`config.mk`:
```
export PLATFORM = asap7
export DESIGN_NAME = tag_array_assoc
export DESIGN_NICKNAME = d
export VERILOG_FILES = /design/src/rtl/memory_sub_system_param_pkg.sv /design/src/rtl/tag_array_assoc_repl.sv /design/src/rtl/tag_array_assoc.sv
export SDC_FILE = /design/constraint.sdc
export NUM_CORES = 1
export LEC_CHECK = 0
export BUFFER_PORTS_ARGS = -buffer_cell BUFx2_ASAP7_75t_R
export CAP_MARGIN = 20
export CORE_UTILIZATION = 60
export CORNER = BC
export DETAILED_ROUTE_END_ITERATION = 8
export GPL_ROUTABILITY_DRIVEN = 1
export PLACE_DENSITY = 0.79
export SLEW_MARGIN = 20
export SYNTH_ARGS = -nofsm -noshare
export SYNTH_HDL_FRONTEND = slang
export SYNTH_SLANG_ARGS = --single-unit
```
`constraint.sdc`:
```
# times in ps, capacitances in fF
create_clock -name clk -period 605 [get_ports clk]
set_input_delay 30.25 -clock clk [delete_from_list [all_inputs] [get_ports clk]]
set_output_delay 30.25 -clock clk [all_outputs]
set_load 1 [all_outputs]
```
`src/rtl/memory_sub_system_param_pkg.sv`:
```
// Shared memory-subsystem parameters and types for the data-cache tag store.
// Latency: n/a (package only).
// Backpressure: n/a (package only).
package memory_sub_system_param;

    localparam int INDEX_LENGTH     = 4;
    localparam int TAG_LENGTH       = 8;
    localparam int DEFAULT_NUM_WAYS = 4;

    // One tag-store entry as the cache controller sees it.
    typedef struct packed {
        logic                  valid;
        logic                  dirty;
        logic [TAG_LENGTH-1:0] tag;
    } tag_entry_t;

    typedef enum logic [1:0] {
        IDLE,
        FLUSH,
        DONE
    } flush_state_t;

endpackage

```
`src/rtl/tag_array_assoc_repl.sv`:
```
// Per-set replacement state: tree pseudo-LRU (TAG_ARRAY_PLRU_EN) or round-robin pointer.
// Latency: victim is combinational from state; touch/clear take effect next cycle.
// Backpressure: none; the owner serialises clear and touch.
// Ports: clk/resetn; clear/clear_index zero one set; touch/touch_fill/touch_index/touch_way
//        record an access; victim_index/victim_way read the replacement choice.
module tag_repl_policy #(
    parameter  int INDEX_LEN = 4,
    parameter  int NUM_WAYS  = 4,
    localparam int WAY_LEN   = (NUM_WAYS > 1) ? $clog2(NUM_WAYS) : 1
) (
    input  logic                 clk,
    input  logic                 resetn,
    input  logic                 clear,
    input  logic [INDEX_LEN-1:0] clear_index,
    input  logic                 touch,
    input  logic                 touch_fill,
    input  logic [INDEX_LEN-1:0] touch_index,
    input  logic [WAY_LEN-1:0]   touch_way,
    input  logic [INDEX_LEN-1:0] victim_index,
    output logic [WAY_LEN-1:0]   victim_way
);
    localparam int SETS = 2 ** INDEX_LEN;

`ifdef TAG_ARRAY_PLRU_EN
    // Heap-ordered tree: node n (1-based) lives in bit n-1, children are 2n and 2n+1.
    // A bit of 1 means "victim is in the right subtree".
    localparam int TREE = (NUM_WAYS > 1) ? NUM_WAYS - 1 : 1;

    logic [TREE-1:0] tree_q [SETS];
    logic            plru_unused;

    function automatic logic [WAY_LEN-1:0] tree_victim(input logic [TREE-1:0] t);
        int              node;
        logic [TREE-1:0] sh;
        node = 1;
        if (NUM_WAYS == 1) return '0;
        for (int l = 0; l < WAY_LEN; l++) begin
            sh   = t >> (node - 1);
            node = 2 * node + int'(sh[0]);
        end
        return WAY_LEN'(node - NUM_WAYS);
    endfunction

    // Walk root to leaf along the touched way and point every node away from it.
    function automatic logic [TREE-1:0] tree_touch(input logic [TREE-1:0] t,
                                                    input logic [WAY_LEN-1:0] way);
        int                 node;
        logic [WAY_LEN-1:0] wsh;
        logic [TREE-1:0]    mask;
        logic [TREE-1:0]    res;
        node = 1;
        res  = t;
        if (NUM_WAYS == 1) return t;
        for (int l = 0; l < WAY_LEN; l++) begin
            wsh  = way >> (WAY_LEN - 1 - l);
            mask = TREE'(1) << (node - 1);
            if (wsh[0]) res = res & ~mask;
            else        res = res | mask;
            node = 2 * node + int'(wsh[0]);
        end
        return res;
    endfunction

    always_ff @(posedge clk or negedge resetn) begin
        if (!resetn) begin
            for (int s = 0; s < SETS; s++) tree_q[s] <= '0;
        end else if (clear) begin
            tree_q[clear_index] <= '0;
        end else if (touch) begin
            tree_q[touch_index] <= tree_touch(tree_q[touch_index], touch_way);
        end
    end

    assign victim_way  = tree_victim(tree_q[victim_index]);
    // Hits and fills update the tree identically.
    assign plru_unused = touch_fill;
`else
    logic [WAY_LEN-1:0] ptr_q [SETS];

    // Advance only when the pointed-to way is filled; hits leave the pointer alone.
    always_ff @(posedge clk or negedge resetn) begin
        if (!resetn) begin
            for (int s = 0; s < SETS; s++) ptr_q[s] <= '0;
        end else if (clear) begin
            ptr_q[clear_index] <= '0;
        end else if (touch && touch_fill && (touch_way == ptr_q[touch_index])) begin
            ptr_q[touch_index] <= (ptr_q[touch_index] == WAY_LEN'(NUM_WAYS - 1)) ?
                                  '0 : ptr_q[touch_index] + 1'b1;
        end
    end

    assign victim_way = ptr_q[victim_index];
`endif

endmodule

```
`src/rtl/tag_array_assoc.sv`:
```
// N-way set-associative tag store with registered lookup, victim select and flush sequencer.
// Latency: lookup result 1 cycle after request; flush takes 2**INDEX_LEN cycles + done pulse.
// Backpressure: ready low while flushing or in reset; inputs ignored while ready is low.
// Ports: lkp_* lookup request, rsp_* registered result (hit way or victim way on miss),
//        fill_*/mark_dirty install or dirty an entry, flush_req/flush_done invalidate-all.
// Build option: TAG_ARRAY_PLRU_EN selects tree pseudo-LRU instead of round-robin.
module tag_array_assoc
    import memory_sub_system_param::*;
#(
    parameter  int INDEX_LEN = INDEX_LENGTH,
    parameter  int TAG_LEN   = TAG_LENGTH,
    parameter  int NUM_WAYS  = DEFAULT_NUM_WAYS,
    localparam int WAY_LEN   = (NUM_WAYS > 1) ? $clog2(NUM_WAYS) : 1
) (
    input  logic                 clk,
    input  logic                 resetn,
    output logic                 ready,
    input  logic                 lkp_req,
    input  logic [INDEX_LEN-1:0] lkp_index,
    input  logic [TAG_LEN-1:0]   lkp_tag,
    output logic                 rsp_valid,
    output logic                 rsp_hit,
    output logic [WAY_LEN-1:0]   rsp_way,
    output logic                 rsp_victim_valid,
    output logic                 rsp_victim_dirty,
    output logic [TAG_LEN-1:0]   rsp_victim_tag,
    input  logic                 fill_req,
    input  logic [INDEX_LEN-1:0] fill_index,
    input  logic [WAY_LEN-1:0]   fill_way,
    input  logic [TAG_LEN-1:0]   fill_tag,
    input  logic                 fill_dirty,
    input  logic                 mark_dirty,
    input  logic                 flush_req,
    output logic                 flush_done
);
    localparam int SETS = 2 ** INDEX_LEN;
    localparam logic [INDEX_LEN-1:0] LAST_SET = INDEX_LEN'(SETS - 1);

    flush_state_t         state_q;
    logic [INDEX_LEN-1:0] flush_cnt_q;
    logic [NUM_WAYS-1:0]  valid_q [SETS];
    logic [NUM_WAYS-1:0]  dirty_q [SETS];
    logic [TAG_LEN-1:0]   tag_q   [SETS][NUM_WAYS];

    logic               do_flush, do_fill, do_mark, do_lkp;
    logic               lkp_hit, inv_found;
    logic [WAY_LEN-1:0] hit_way, inv_way, victim_way, sel_way;

    // DONE is the completion cycle: the array is already clean, so traffic is accepted.
    assign ready    = resetn && (state_q != FLUSH);
    assign do_flush = ready && flush_req;
    assign do_fill  = ready && !flush_req && fill_req;
    assign do_mark  = ready && !flush_req && !fill_req && mark_dirty;
    assign do_lkp   = ready && !flush_req && !fill_req && !mark_dirty && lkp_req;

    // Descending scan so the lowest matching / lowest invalid way wins.
    always_comb begin
        lkp_hit   = 1'b0;
        hit_way   = '0;
        inv_found = 1'b0;
        inv_way   = '0;
        for (int w = NUM_WAYS - 1; w >= 0; w--) begin
            if (valid_q[lkp_index][w] && (tag_q[lkp_index][w] == lkp_tag)) begin
                lkp_hit = 1'b1;
                hit_way = WAY_LEN'(w);
            end
            if (!valid_q[lkp_index][w]) begin
                inv_found = 1'b1;
                inv_way   = WAY_LEN'(w);
            end
        end
    end

    assign sel_way = lkp_hit ? hit_way : (inv_found ? inv_way : victim_way);

    tag_repl_policy #(
        .INDEX_LEN (INDEX_LEN),
        .NUM_WAYS  (NUM_WAYS)
    ) u_repl (
        .clk          (clk),
        .resetn       (resetn),
        .clear        (state_q == FLUSH),
        .clear_index  (flush_cnt_q),
        .touch        (do_fill || (do_lkp && lkp_hit)),
        .touch_fill   (do_fill),
        .touch_index  (do_fill ? fill_index : lkp_index),
        .touch_way    (do_fill ? fill_way : hit_way),
        .victim_index (lkp_index),
        .victim_way   (victim_way)
    );

    always_ff @(posedge clk or negedge resetn) begin
        if (!resetn) begin
            for (int s = 0; s < SETS; s++) begin
                valid_q[s] <= '0;
                dirty_q[s] <= '0;
            end
        end else if (state_q == FLUSH) begin
            valid_q[flush_cnt_q] <= '0;
            dirty_q[flush_cnt_q] <= '0;
        end else if (do_fill) begin
            valid_q[fill_index][fill_way] <= 1'b1;
            dirty_q[fill_index][fill_way] <= fill_dirty;
        end else if (do_mark) begin
            dirty_q[fill_index][fill_way] <= 1'b1;
        end
    end

    // Tag contents are meaningless until valid is set, so they carry no reset.
    always_ff @(posedge clk) begin
        if (do_fill) tag_q[fill_index][fill_way] <= fill_tag;
    end

    always_ff @(posedge clk or negedge resetn) begin
        if (!resetn) begin
            state_q          <= IDLE;
            flush_cnt_q      <= '0;
            flush_done       <= 1'b0;
            rsp_valid        <= 1'b0;
            rsp_hit          <= 1'b0;
            rsp_way          <= '0;
            rsp_victim_valid <= 1'b0;
            rsp_victim_dirty <= 1'b0;
            rsp_victim_tag   <= '0;
        end else begin
            flush_done <= 1'b0;
            case (state_q)
                FLUSH: begin
                    if (flush_cnt_q == LAST_SET) begin
                        state_q    <= DONE;
                        flush_done <= 1'b1;
                    end else begin
                        flush_cnt_q <= flush_cnt_q + 1'b1;
                    end
                end
                default: begin
                    if (do_flush) begin
                        state_q     <= FLUSH;
                        flush_cnt_q <= '0;
                    end else begin
                        state_q <= IDLE;
                    end
                end
            endcase

            rsp_valid <= do_lkp;
            if (do_lkp) begin
                rsp_hit          <= lkp_hit;
                rsp_way          <= sel_way;
                rsp_victim_valid <= valid_q[lkp_index][sel_way];
                rsp_victim_dirty <= dirty_q[lkp_index][sel_way];
                rsp_victim_tag   <= tag_q[lkp_index][sel_way];
            end
        end
    end

endmodule

```
==> out/metrics.csv, run 1 <==
stage,metric,value,unit
worst_setup_path,"Arr. time, crit path",566,ps
grt,GR Util M4,4.06,%
power_and_ir_drop,Max IR drop VDD,3.01,mV
floorplanning,Placeable Area,857,µm²
worst_hold_path,Hold Path Class,input pin to flip-flop,
worst_setup_path,CP Launch Point,lkp_index[0],
sta,Slew @ Worst Pin,231,ps
worst_setup_path,CP endpoint,rsp_victim_tag[3],
logic_synthesis,Synth Warn #,1,
power_and_ir_drop,Int Power,2910,µW
power_and_ir_drop,Leak,0.326,µW
finish,layout net count,4053,
logic_synthesis,Gate Count Post-Synth,4054,
floorplanning,I/O pin cnt,49,
placed_design,routability cong.,0.616,
power_and_ir_drop,net switching share of the total power,30.0,%
sta,fmax,1990,MHz
sta,Final Critical Period,502,ps
route,Initial DRC Count,1288,
worst_setup_path,Setup Crit Path Kind,input pin to flip-flop,
worst_setup_path,worst flop-to-flop path startpoint,tag_q[9][9],
clock_tree,Worst-Skew Late Latency,76,ps
sta,Final setup viols,0,
placed_design,Placed Cells,4242,
sta,unrepaired setup endpoints after global routing,no,
route,DR vias,37400,
logic_synthesis,#FFs+latches synth,693,
finish,most common library cell in the layout ignoring fill and taps,AO21x1,
logic_synthesis,Synth cell types,43,
finish,"Core Util, Final",62.2,%
sta,skew final,9.46,ps
floorplanning,Die Ht,31.4,µm
power_and_ir_drop,clock share of power,30.9,%
power_and_ir_drop,net switching power,1240,µW
floorplanning,Die Area,988,µm²
finish,diodes inserted,0,
worst_setup_path,CP endpoint kind,flip-flop,
floorplanning,die width,31.4,µm
floorplanning,Cell Rows,108,
power_and_ir_drop,Flop pwr share,48.2,%
finish,post-layout instance area,533,µm²
worst_hold_path,hold wc startpoint,flush_req,
grt,M3 usage,30.3,%
clock_tree,CTS sink cnt,693,
sta,final setup TNS,0,ps
worst_setup_path,Reg2Reg Setup Slack,165,ps
route,Wirelength per Cell,2.95,µm
sta,Slew Limit Headroom,27.7,%
clock_tree,clock tree buffer depth,3,
finish,area grow syn2layout,2.57,%
flow_run,max-cap viol count,0,
worst_setup_path,reg2reg path depth,11,
clock_tree,CTS buffer count,37,
placed_design,setup slack at placement,74.7,ps
finish,layout cell share with drive strength beyond 1,20.5,%
outcome,status,"complete, no violations",
logic_synthesis,fraction of registers with async set or reset after synthesis,26.1,%
sta,endpoints failing hold,0,
finish,most frequent cells in the layout,"650 x AO21x1, 512 x DFFHQNx1, 471 x NOR2x1",
worst_setup_path,CP startpoint kind,input pin,
route,DRC Markers,0,
route,Final ANT Viol Nets,0,
grt,GR peak layer,M2,
grt,vias in the first global route,31400,
logic_synthesis,"Seq/Total Area, Yosys",41.9,%
route,DR vias/cell,8.67,
sta,fin worst setup slack,103,ps
floorplanning,Starting Density,60.7,%
route,final wirelength,12800,µm
grt,pin count of the biggest net entering global routing,103,
logic_synthesis,Syn Area/Cell,0.128,µm²
placed_design,area post-placement,516,µm²
grt,grt ovf,0,
finish,final std cells w/o fill,4317,
worst_setup_path,worst-path fanout max,52,
clock_tree,"Reg clk slew, reported paths",22,ps
worst_setup_path,FF-to-FF End,rsp_victim_tag[3],
logic_synthesis,Post-Syn Area,520,µm²
finish,FILL cells,4477,
worst_setup_path,Worst Path Required,669,ps
sta,Pins Over Slew Limit,0,
clock_tree,H-tree levels,2,
grt,M2 GRT Util,37.0,%
grt,first-pass GRT wire length,18700,µm
power_and_ir_drop,combinational share of power,20.9,%
grt,total routing usage reported by global routing,15.0,%
clock_tree,CTS Root Cell,BUFx8,
route,first drt pass iteration count,5,
logic_synthesis,top_reg_cell synth,DFFHQNx1,
clock_tree,CTS tree,done,
placed_design,hpwl dp,8390,µm
placed_design,Port-buffer cells,48,
power_and_ir_drop,PwrDens,7790,mW/mm²
sta,crit share post-route,82.9,%
-- worst max-delay path, cell delays in order --
cell	delay [ps]
BUFx8	22
BUFx6f	39
BUFx3	38
NAND2x1	8
OA211x2	27
OR3x1	20
OA211x2	30
OR3x1	22
AO221x1	21
OR5x1	44
OAI21x1	57
NOR2x1	77
OA211x2	45
OA22x2	20
-- per-layer routing --
layer  up-vias  wire length [µm]
M4         228              2100
M2       20400              4280
M5          12               194
M3        3236              6160
M1       13500                 -
M7           -                 0
M6           0                13
-- through the flow --
step | hold slack, ps | total power [µW]
finish | 1.95 | 4150
global route | 4.55 | 4230
CTS | 0.0221 | 4140
detailed placement | 37.8 | 2900
global placement | 35.7 | 2900
floorplan | 13.3 | 2770
-- cells by family after synthesis --
kind of cell | count (synthesis) | synth area share, %
buf+inv | 667 | 7.84
xor+xnor | 22 | 0.679
other cells | 1 | 0.00842
simple gates | 1362 | 23.3
flops | 693 | 41.9
compound gates | 1309 | 26.2
-- power by group through the flow --
stage	clock network [µW]	registers [µW]	logic [µW]
detailed placement	0	2060	846
global route	1330	2010	895
finish	1280	2000	866
floorplan	0	2030	739
global placement	0	2060	841
CTS	1280	2000	851
-- how the worst min path moves through the flow --
stage / to / slack, ps / cells after the start
global placement: tag_q[6][20] / 36 / 1
finish: flush_cnt_q[3] / 2 / 5
CTS: flush_cnt_q[3] / 0.02 / 5
detailed placement: tag_q[6][20] / 38 / 1
floorplan: dirty_q[0] / 13 / 0
global route: tag_q[10][15] / 5 / 2
-- cell usage after synthesis, drive strengths merged (34+ instances only) --
library cell	number	share of area [%]
OA211	260	5.8
INV	312	2.6
AO21	650	11
BUF	355	5.2
NAND2	324	5.5
AO32	34	0.76
AND3	127	2.1
DFFASRHQN	181	13
OR3	152	2.6
DFFHQN	512	29
OA21	134	2.6
OR2	38	0.64
OAI21	53	1.2
AOI21	55	1.2
AND2	180	3.0
NOR2	471	7.9
-- what timing repair did --
action,CTS,global route
setup buffers,0,0
hold buffers,10,0
endpoints found under the setup margin,0,0
gates resized for setup,0,0
hold endpoints to repair,32,0
-- state kept, by name, indices dropped and copies added, names as in the netlist, 2 cells and up --
| register | count |
|---|---|
| rsp_victim_tag | 8 |
| dirty_q | 64 |
| valid_q | 64 |
| rsp_way | 2 |
| flush_cnt_q | 4 |
| tag_q | 512 |
| u_repl.ptr_q | 32 |
| state_q | 2 |
-- layout make-up --
type                       instances  area, µm²  share of cell area, %
multi-input combinational       2693        261                   49.0
sequential                       693        218                   40.9
clock buffer                      51       13.7                   2.57
inverter                         312       13.7                   2.57
timing repair buffer             102       8.73                   1.64
tie                              181       7.92                   1.49
tap                              271       7.90                   1.48
clock inverter                    14       2.16                  0.405
Power figures use the tool's default switching activity.
==> run 2: changes to the inputs <==
- clock period: 605 -> 480 ps (I/O delays scaled with it)
==> out/metrics.csv, run 2 (synthesis gave the netlist of run 1 again) <==
stage,metric,value,unit,change
outcome,status,"complete, but fails checks",,
worst_setup_path,CP startpoint kind,input pin,,
floorplanning,Die Area,988,µm²,unchanged
placed_design,routability cong.,0.605,,-1.8%
sta,Final Hold Slack,-6.20,ps,-8.14 ps
sta,Pins Over Slew Limit,11,,+11
sta,fmax,2560,MHz,
finish,max FFs per register,512,,unchanged
sta,unrepaired setup endpoints after global routing,no,,
power_and_ir_drop,Leak,0.329,µW,+1.0%
floorplanning,die width,31.4,µm,unchanged
clock_tree,clock tree buffer depth,3,,unchanged
floorplanning,I/O pin cnt,49,,unchanged
finish,Reg with most FFs,tag_q,,
clock_tree,CTS buffer count,37,,unchanged
route,Wirelength per Cell,2.88,µm,-2.3%
clock_tree,"Reg clk slew, reported paths",15,ps,-7 ps
grt,grt ovf,0,,unchanged
outcome,failing checks,"negative hold slack, max-slew violations",,
floorplanning,Starting Density,60.7,%,unchanged
power_and_ir_drop,Max IR drop VDD,4.81,mV,+60%
finish,most common library cell in the layout ignoring fill and taps,AO21x1,,
grt,total routing usage reported by global routing,14.7,%,-0.27 points
route,DR vias/cell,8.61,,-0.68%
clock_tree,H-tree levels,2,,unchanged
sta,Slew @ Worst Pin,324,ps,+92.8 ps
grt,first-pass GRT wire length,18400,µm,-1.3%
finish,largest registers,"tag_q: 512 flops, dirty_q: 64 flops, valid_q: 64 flops",,
grt,pin count of the biggest net entering global routing,108,,+4.9%
finish,layout cell share with drive strength beyond 1,20.9,%,+0.45 points
route,first drt pass iteration count,4,,-1
grt,vias in the first global route,31400,,+0.019%
worst_setup_path,Worst Path Required,545,ps,-124 ps
route,final wirelength,12500,µm,-1.9%
floorplanning,Cell Rows,108,,unchanged
route,DR vias,37400,,-0.18%
placed_design,Port-buffer cells,48,,unchanged
worst_setup_path,Reg2Reg Setup Slack,99,ps,-67 ps
finish,most frequent cells in the layout,"650 x AO21x1, 512 x DFFHQNx1, 471 x NOR2x1",,
clock_tree,Post-CTS Setup Inserts,0,,unchanged
route,Final ANT Viol Nets,0,,unchanged
clock_tree,Worst-Skew Late Latency,77,ps,about the same
finish,area grow syn2layout,3.18,%,
clock_tree,CTS tree,done,,
finish,diodes inserted,0,,unchanged
clock_tree,CTS Root Cell,BUFx8,,
placed_design,hpwl dp,8300,µm,-1.1%
floorplanning,Die Ht,31.4,µm,unchanged
worst_setup_path,Setup Crit Path Kind,input pin to flip-flop,,
worst_setup_path,worst-path fanout max,78,,+50%
flow_run,max-cap viol count,0,,unchanged
finish,layout net count,4072,,+0.47%
sta,final setup TNS,0,ps,unchanged
sta,Final setup viols,0,,unchanged
sta,endpoints failing hold,1,,+1
worst_setup_path,CP endpoint kind,flip-flop,,
sta,Slew Limit Headroom,-1.28,%,-29 points
worst_setup_path,"Arr. time, crit path",456,ps,-110 ps
floorplanning,Placeable Area,857,µm²,unchanged
clock_tree,CTS sink cnt,693,,unchanged
route,Initial DRC Count,1003,,-22%
power_and_ir_drop,PwrDens,9980,mW/mm²,+28%
route,DRC Markers,0,,unchanged
worst_hold_path,Hold Path Class,input pin to asynchronous set/reset pin,,
sta,skew final,10.1,ps,+0.638 ps
sta,crit share post-route,81.5,%,
sta,Final Critical Period,391,ps,
[run 2: cell count changes in the layout (fill, tap and decap cells not counted), sizes merged]
| cell | before | now |
|---|---|---|
| CKINVDC | 4 | 2 |
| INV | 322 | 324 |
| BUF | 153 | 175 |
[run 2: per-layer routing]
| layer | part of all wire (%) | routed length, µm | global-route usage [%] | vias to the layer above |
|---|---|---|---|---|
| M2 | 34 | 4250 | 36.2 | 20500 |
| M1 | - | - | - | 13500 |
| M5 | 1.6 | 204 | 1.82 | 6 |
| M4 | 16 | 1960 | 3.50 | 187 |
| M3 | 49 | 6100 | 30.2 | 3103 |
| M7 | 0 | 0 | 0 | - |
| M6 | 0.024 | 3 | 0 | 0 |
[run 2: metrics by stage]
step                      setup slack, ps  power (µW)  std cells  utilization (%)  cell area [µm²]
after global placement               46.7        3650       4251             60.4              518
after detailed placement             46.6        3660       4251             60.4              518
final                                89.0        5350       4339             62.6              536
after CTS                             103        5330       4339             62.6              536
after global routing                 88.7        5450       4339             62.6              536
after floorplan                       133        3490       4234                -              528
[run 2: layout make-up]
cell class / count / area, µm²
clock buffer: 54 / 15.4
tap: 271 / 7.90
inverter: 312 / 13.7
clock inverter: 14 / 1.68
multi-input combinational: 2693 / 261
tie: 181 / 7.92
sequential: 693 / 218
timing repair buffer: 121 / 10.7
fill: 4397 / 320
[run 2: worst max-delay path: stages]
cell and delay (ps):
BUFx2 19, BUFx6f 24, OA211x2 68, OR3x1 21
OA211x2 31, OR3x1 22, AO222x2 34, OR4x1 31
OAI21x1 10, NOR2x1 46, OA211x2 41, OA22x2 19
[run 2: path summary, 6_finish.rpt]
check                        startpoint                end  cells past startpoint
setup / recovery           lkp_index[1]  rsp_victim_tag[3]                     12
hold / removal                   resetn         state_q[1]                      5
setup reg to reg             state_q[1]    u_repl.ptr_q[3]                     11
hold reg to reg            tag_q[6][20]       tag_q[6][20]                      1
max in group asynchronous        resetn        valid_q[39]                      6
min in group clk            fill_tag[3]      tag_q[12][19]                      3
[run 2: timing repair]
item,in CTS,in global routing
hold endpoints to repair,50,0
hold buffers,20,0
gates resized for setup,0,0
[run 2: where the power goes]
part / total [µW] / switching (µW) / internal [µW]
Sequential: 2520 / 171 / 2350
Clock: 1730 / 808 / 925
Combinational: 1100 / 595 / 502
==> run 3: changes to the inputs <==
- ABC_AREA: not set -> 1
- CORE_UTILIZATION: 60 -> 57
- PLACE_DENSITY: 0.79 -> 0.78
- clock period: 480 -> 310 ps (I/O delays scaled with it)
==> out/metrics.csv, run 3 <==
stage,metric,value,unit,change
sta,skew final,11.9,ps,+1.81 ps
sta,Final Critical Period,357,ps,
logic_synthesis,Synth Warn #,1,,unchanged
worst_setup_path,CP endpoint kind,flip-flop,,
power_and_ir_drop,PwrDens,15800,mW/mm²,+58%
worst_setup_path,worst path bufs/invs,6,,+4
worst_setup_path,crit-path max cell delay,47,ps,-22 ps
sta,final setup TNS,-1758,ps,-1758 ps
route,first drt pass iteration count,6,,+2
grt,grt ovf,0,,unchanged
worst_setup_path,Setup Crit Path Kind,flip-flop to flip-flop,,
finish,diodes inserted,0,,unchanged
worst_setup_path,CP Depth,19,,+7
worst_setup_path,Worst Path Required,370,ps,-175 ps
worst_setup_path,CP Cell Sequence,INVx2 > NAND2x2 > AND3x4 > NAND2x2 > BUFx6f > AOI21x1 > BUFx6f > INVx4 > NOR2x2 > BUFx4f > AOI22x1 > AOI21x1 > NOR2x1 > NAND2x2 > XOR2x2 > BUFx6f > NAND3x1 > AOI21x1 > NOR2x1,,
grt,pin count of the biggest net entering global routing,70,,-35%
grt,first-pass GRT wire length,21000,µm,+14%
logic_synthesis,cell taking the most area after synthesis,DFFHQNx1,,
route,M2 Routed Length,4740,µm,+12%
floorplanning,die width,33.7,µm,+7.4%
worst_setup_path,FF-to-FF End,u_repl.ptr_q[19],,
route,DRC Markers,0,,unchanged
logic_synthesis,Gate Count Post-Synth,4671,,+15%
placed_design,Placed Cells,5248,,+23%
logic_synthesis,most frequent cell after synthesis,NOR2x1,,
floorplanning,Starting Density,57.4,%,-3.3 points
logic_synthesis,Synth cell types,37,,-14%
placed_design,routability cong.,0.614,,+1.4%
worst_setup_path,worst-path fanout max,15,,-81%
finish,largest registers,"tag_q: 512 flops, dirty_q: 64 flops, valid_q: 64 flops",,
finish,layout net count,5082,,+25%
finish,final std cells w/o fill,5371,,+24%
finish,most frequent cells in the layout,"814 x NOR2x1, 722 x AO21x1, 512 x DFFHQNx1",,
worst_setup_path,CP Launch Point,state_q[0],,
grt,total routing usage reported by global routing,14.5,%,-0.18 points
logic_synthesis,area fraction of the dominant cell type after synthesis,26.0,%,-2.7 points
floorplanning,Placeable Area,0.00100,mm²,+17%
sta,Slew @ Worst Pin,231,ps,-93.0 ps
finish,layout cell share with drive strength beyond 1,19.4,%,-1.6 points
route,final wirelength,14100,µm,+13%
finish,area grow syn2layout,9.79,%,
worst_setup_path,worst flop-to-flop path startpoint,state_q[0],,
worst_hold_path,Hold Path Class,input pin to flip-flop,,
floorplanning,Die Ht,33.7,µm,+7.4%
placed_design,hpwl dp,10000,µm,+21%
worst_setup_path,CP startpoint kind,flip-flop,,
route,DR vias/cell,7.83,,-9.0%
finish,max FFs per register,512,,unchanged
route,wire length on M4,1930,µm,-1.3%
power_and_ir_drop,Leak,0.370,µW,+13%
sta,unrepaired setup endpoints after global routing,yes,,
clock_tree,CTS Root Cell,BUFx8,,
clock_tree,CTS sink cnt,693,,unchanged
logic_synthesis,"top cells by count, synth","815 x NOR2x1, 723 x AO21x1, 512 x DFFHQNx1",,
sta,fin worst setup slack,-46.7,ps,-136 ps
logic_synthesis,top_reg_cell synth,DFFHQNx1,,
sta,Slew Limit Headroom,27.8,%,+29 points
route,Final ANT Viol Nets,0,,unchanged
finish,most common library cell in the layout ignoring fill and taps,NOR2x1,,
worst_setup_path,"Arr. time, crit path",417,ps,-39 ps
logic_synthesis,#FFs+latches synth,693,,unchanged
flow_run,max-cap viol count,0,,unchanged
outcome,status,"complete, but fails checks",,
floorplanning,I/O pin cnt,49,,unchanged
logic_synthesis,"Seq/Total Area, Yosys",37.9,%,-4.0 points
power_and_ir_drop,Max IR drop VDD,8.77,mV,+82%
floorplanning,Die Area,0.00114,mm²,+15%
route,DR vias,42100,,+13%
clock_tree,Worst-Skew Late Latency,79,ps,+3 ps
sta,Final setup viols,180,,+180
worst_setup_path,CP max stage cell,DFFASRHQNx1,,
worst_setup_path,Reg2Reg Setup Slack,-47,ps,-145 ps
route,Initial DRC Count,722,,-28%
clock_tree,CTS tree,done,,
finish,"Core Util, Final",63.0,%,+0.37 points
logic_synthesis,fraction of registers with async set or reset after synthesis,26.1,%,unchanged
worst_setup_path,CP endpoint,u_repl.ptr_q[19],,
grt,vias in the first global route,36800,,+17%
logic_synthesis,Post-Syn Area,574,µm²,+11%
worst_setup_path,CP top delay family,simple AND/OR/NAND/NOR gates,,
clock_tree,clock tree buffer depth,3,,unchanged
placed_design,Port-buffer cells,48,,unchanged
outcome,failing checks,negative setup slack,,
clock_tree,H-tree levels,2,,unchanged
worst_hold_path,hold wc startpoint,fill_tag[4],,
sta,crit share post-route,115,%,
worst_setup_path,reg2reg path depth,19,,+8
route,M3 wire len,7100,µm,+16%
floorplanning,Cell Rows,117,,+8.3%
sta,Pins Over Slew Limit,0,,-11
finish,Reg with most FFs,tag_q,,
route,Wirelength per Cell,2.62,µm,-9.1%
logic_synthesis,top post-synthesis cells by area,"DFFHQNx1 26%, NOR2x1 12%, DFFASRHQNx1 12%",,
sta,fmax,2800,MHz,
logic_synthesis,Syn Area/Cell,0.123,µm²,-4.1%
clock_tree,"Reg clk slew, reported paths",16,ps,+2 ps
clock_tree,CTS buffer count,38,,+2.7%
sta,endpoints failing hold,0,,-1
## run 3: cell count changes after synthesis, moves of 149 or more
cell and change:
OAI21x1 +199, INVx1 +164, AOI21x1 +385, OR3x1 -149
OA211x2 -200, NOR2x1 +344
## run 3: worst reg2reg max path, stage by stage, from the launching register on
cell and delay [ps]:
DFFASRHQNx1 47, INVx2 11, NAND2x2 10, AND3x4 22, NAND2x2 11, BUFx6f 18
AOI21x1 11, BUFx6f 19, INVx4 9, NOR2x2 10, BUFx4f 17, AOI22x1 9
AOI21x1 12, NOR2x1 15, NAND2x2 13, XOR2x2 25, BUFx6f 20, NAND3x1 41
AOI21x1 11, NOR2x1 11
## run 3: per-stage QoR
step	instance area [µm²]	setup WS [ps]	total power (µW)	hold slack (ps)
floorplan	587	-89.4	6920	-1.40
global placement	610	-31.7	7440	41.3
detailed placement	610	-36.9	7470	42.7
CTS	629	-29.4	9920	0.162
global route	631	-52.9	10200	0.0189
finish	631	-46.7	9970	1.85
## run 3: layer usage
layer,global-route usage (%),vias up,share of wire (%)
M7,0.0729,-,0.057
M3,30.7,3046,50
M1,-,15800,-
M6,0,2,0.028
M2,34.7,23000,34
M5,2.21,6,2.1
M4,2.94,212,14
## run 3: area by class of cell
class	instances	area (µm²)
inverter	481	21.4
fill	5183	371
tap	293	8.54
timing repair buffer	490	49.0
clock inverter	10	0.948
sequential	693	218
multi-input combinational	3164	311
tie	181	7.92
clock buffer	59	14.2
## run 3: cell families (layout without fill, tap and decap cells)
family	after synthesis	count (layout)	share of synthesized area, %
AND/OR/NAND/NOR	1456	1458	23.0
XOR/XNOR	28	28	0.782
other	1	181	0.00762
flip-flops	693	693	37.9
AO/OA/AOI/OAI	1678	1678	30.2
buffers and inverters	815	1040	8.08
## run 3: report_power, final
part | total (µW) | internal, µW | switching [µW]
Clock | 2520 | 1280 | 1240
Sequential | 4210 | 3860 | 349
Combinational | 3240 | 1430 | 1810
Total | 9970 | 6580 | 3390
## run 3: what timing repair did
item                       in CTS  in global routing
gates cloned                    3                  3
setup endpoints to repair      33                353
hold buffers                   35                  0
resized for setup              14                 13
pin swaps                       8                 13
setup buffers                   5                  8
hold endpoints to repair      167                  0
## run 3: worst min-delay path by stage
stage,endpoint,slack (ps),cells after the start
final,tag_q[2][12],2,3
after global routing,tag_q[10][12],0.02,3
after CTS,tag_q[10][12],0.2,3
after detailed placement,u_repl.ptr_q[0],43,1
after global placement,u_repl.ptr_q[0],41,1
after floorplan,dirty_q[0],-1,0
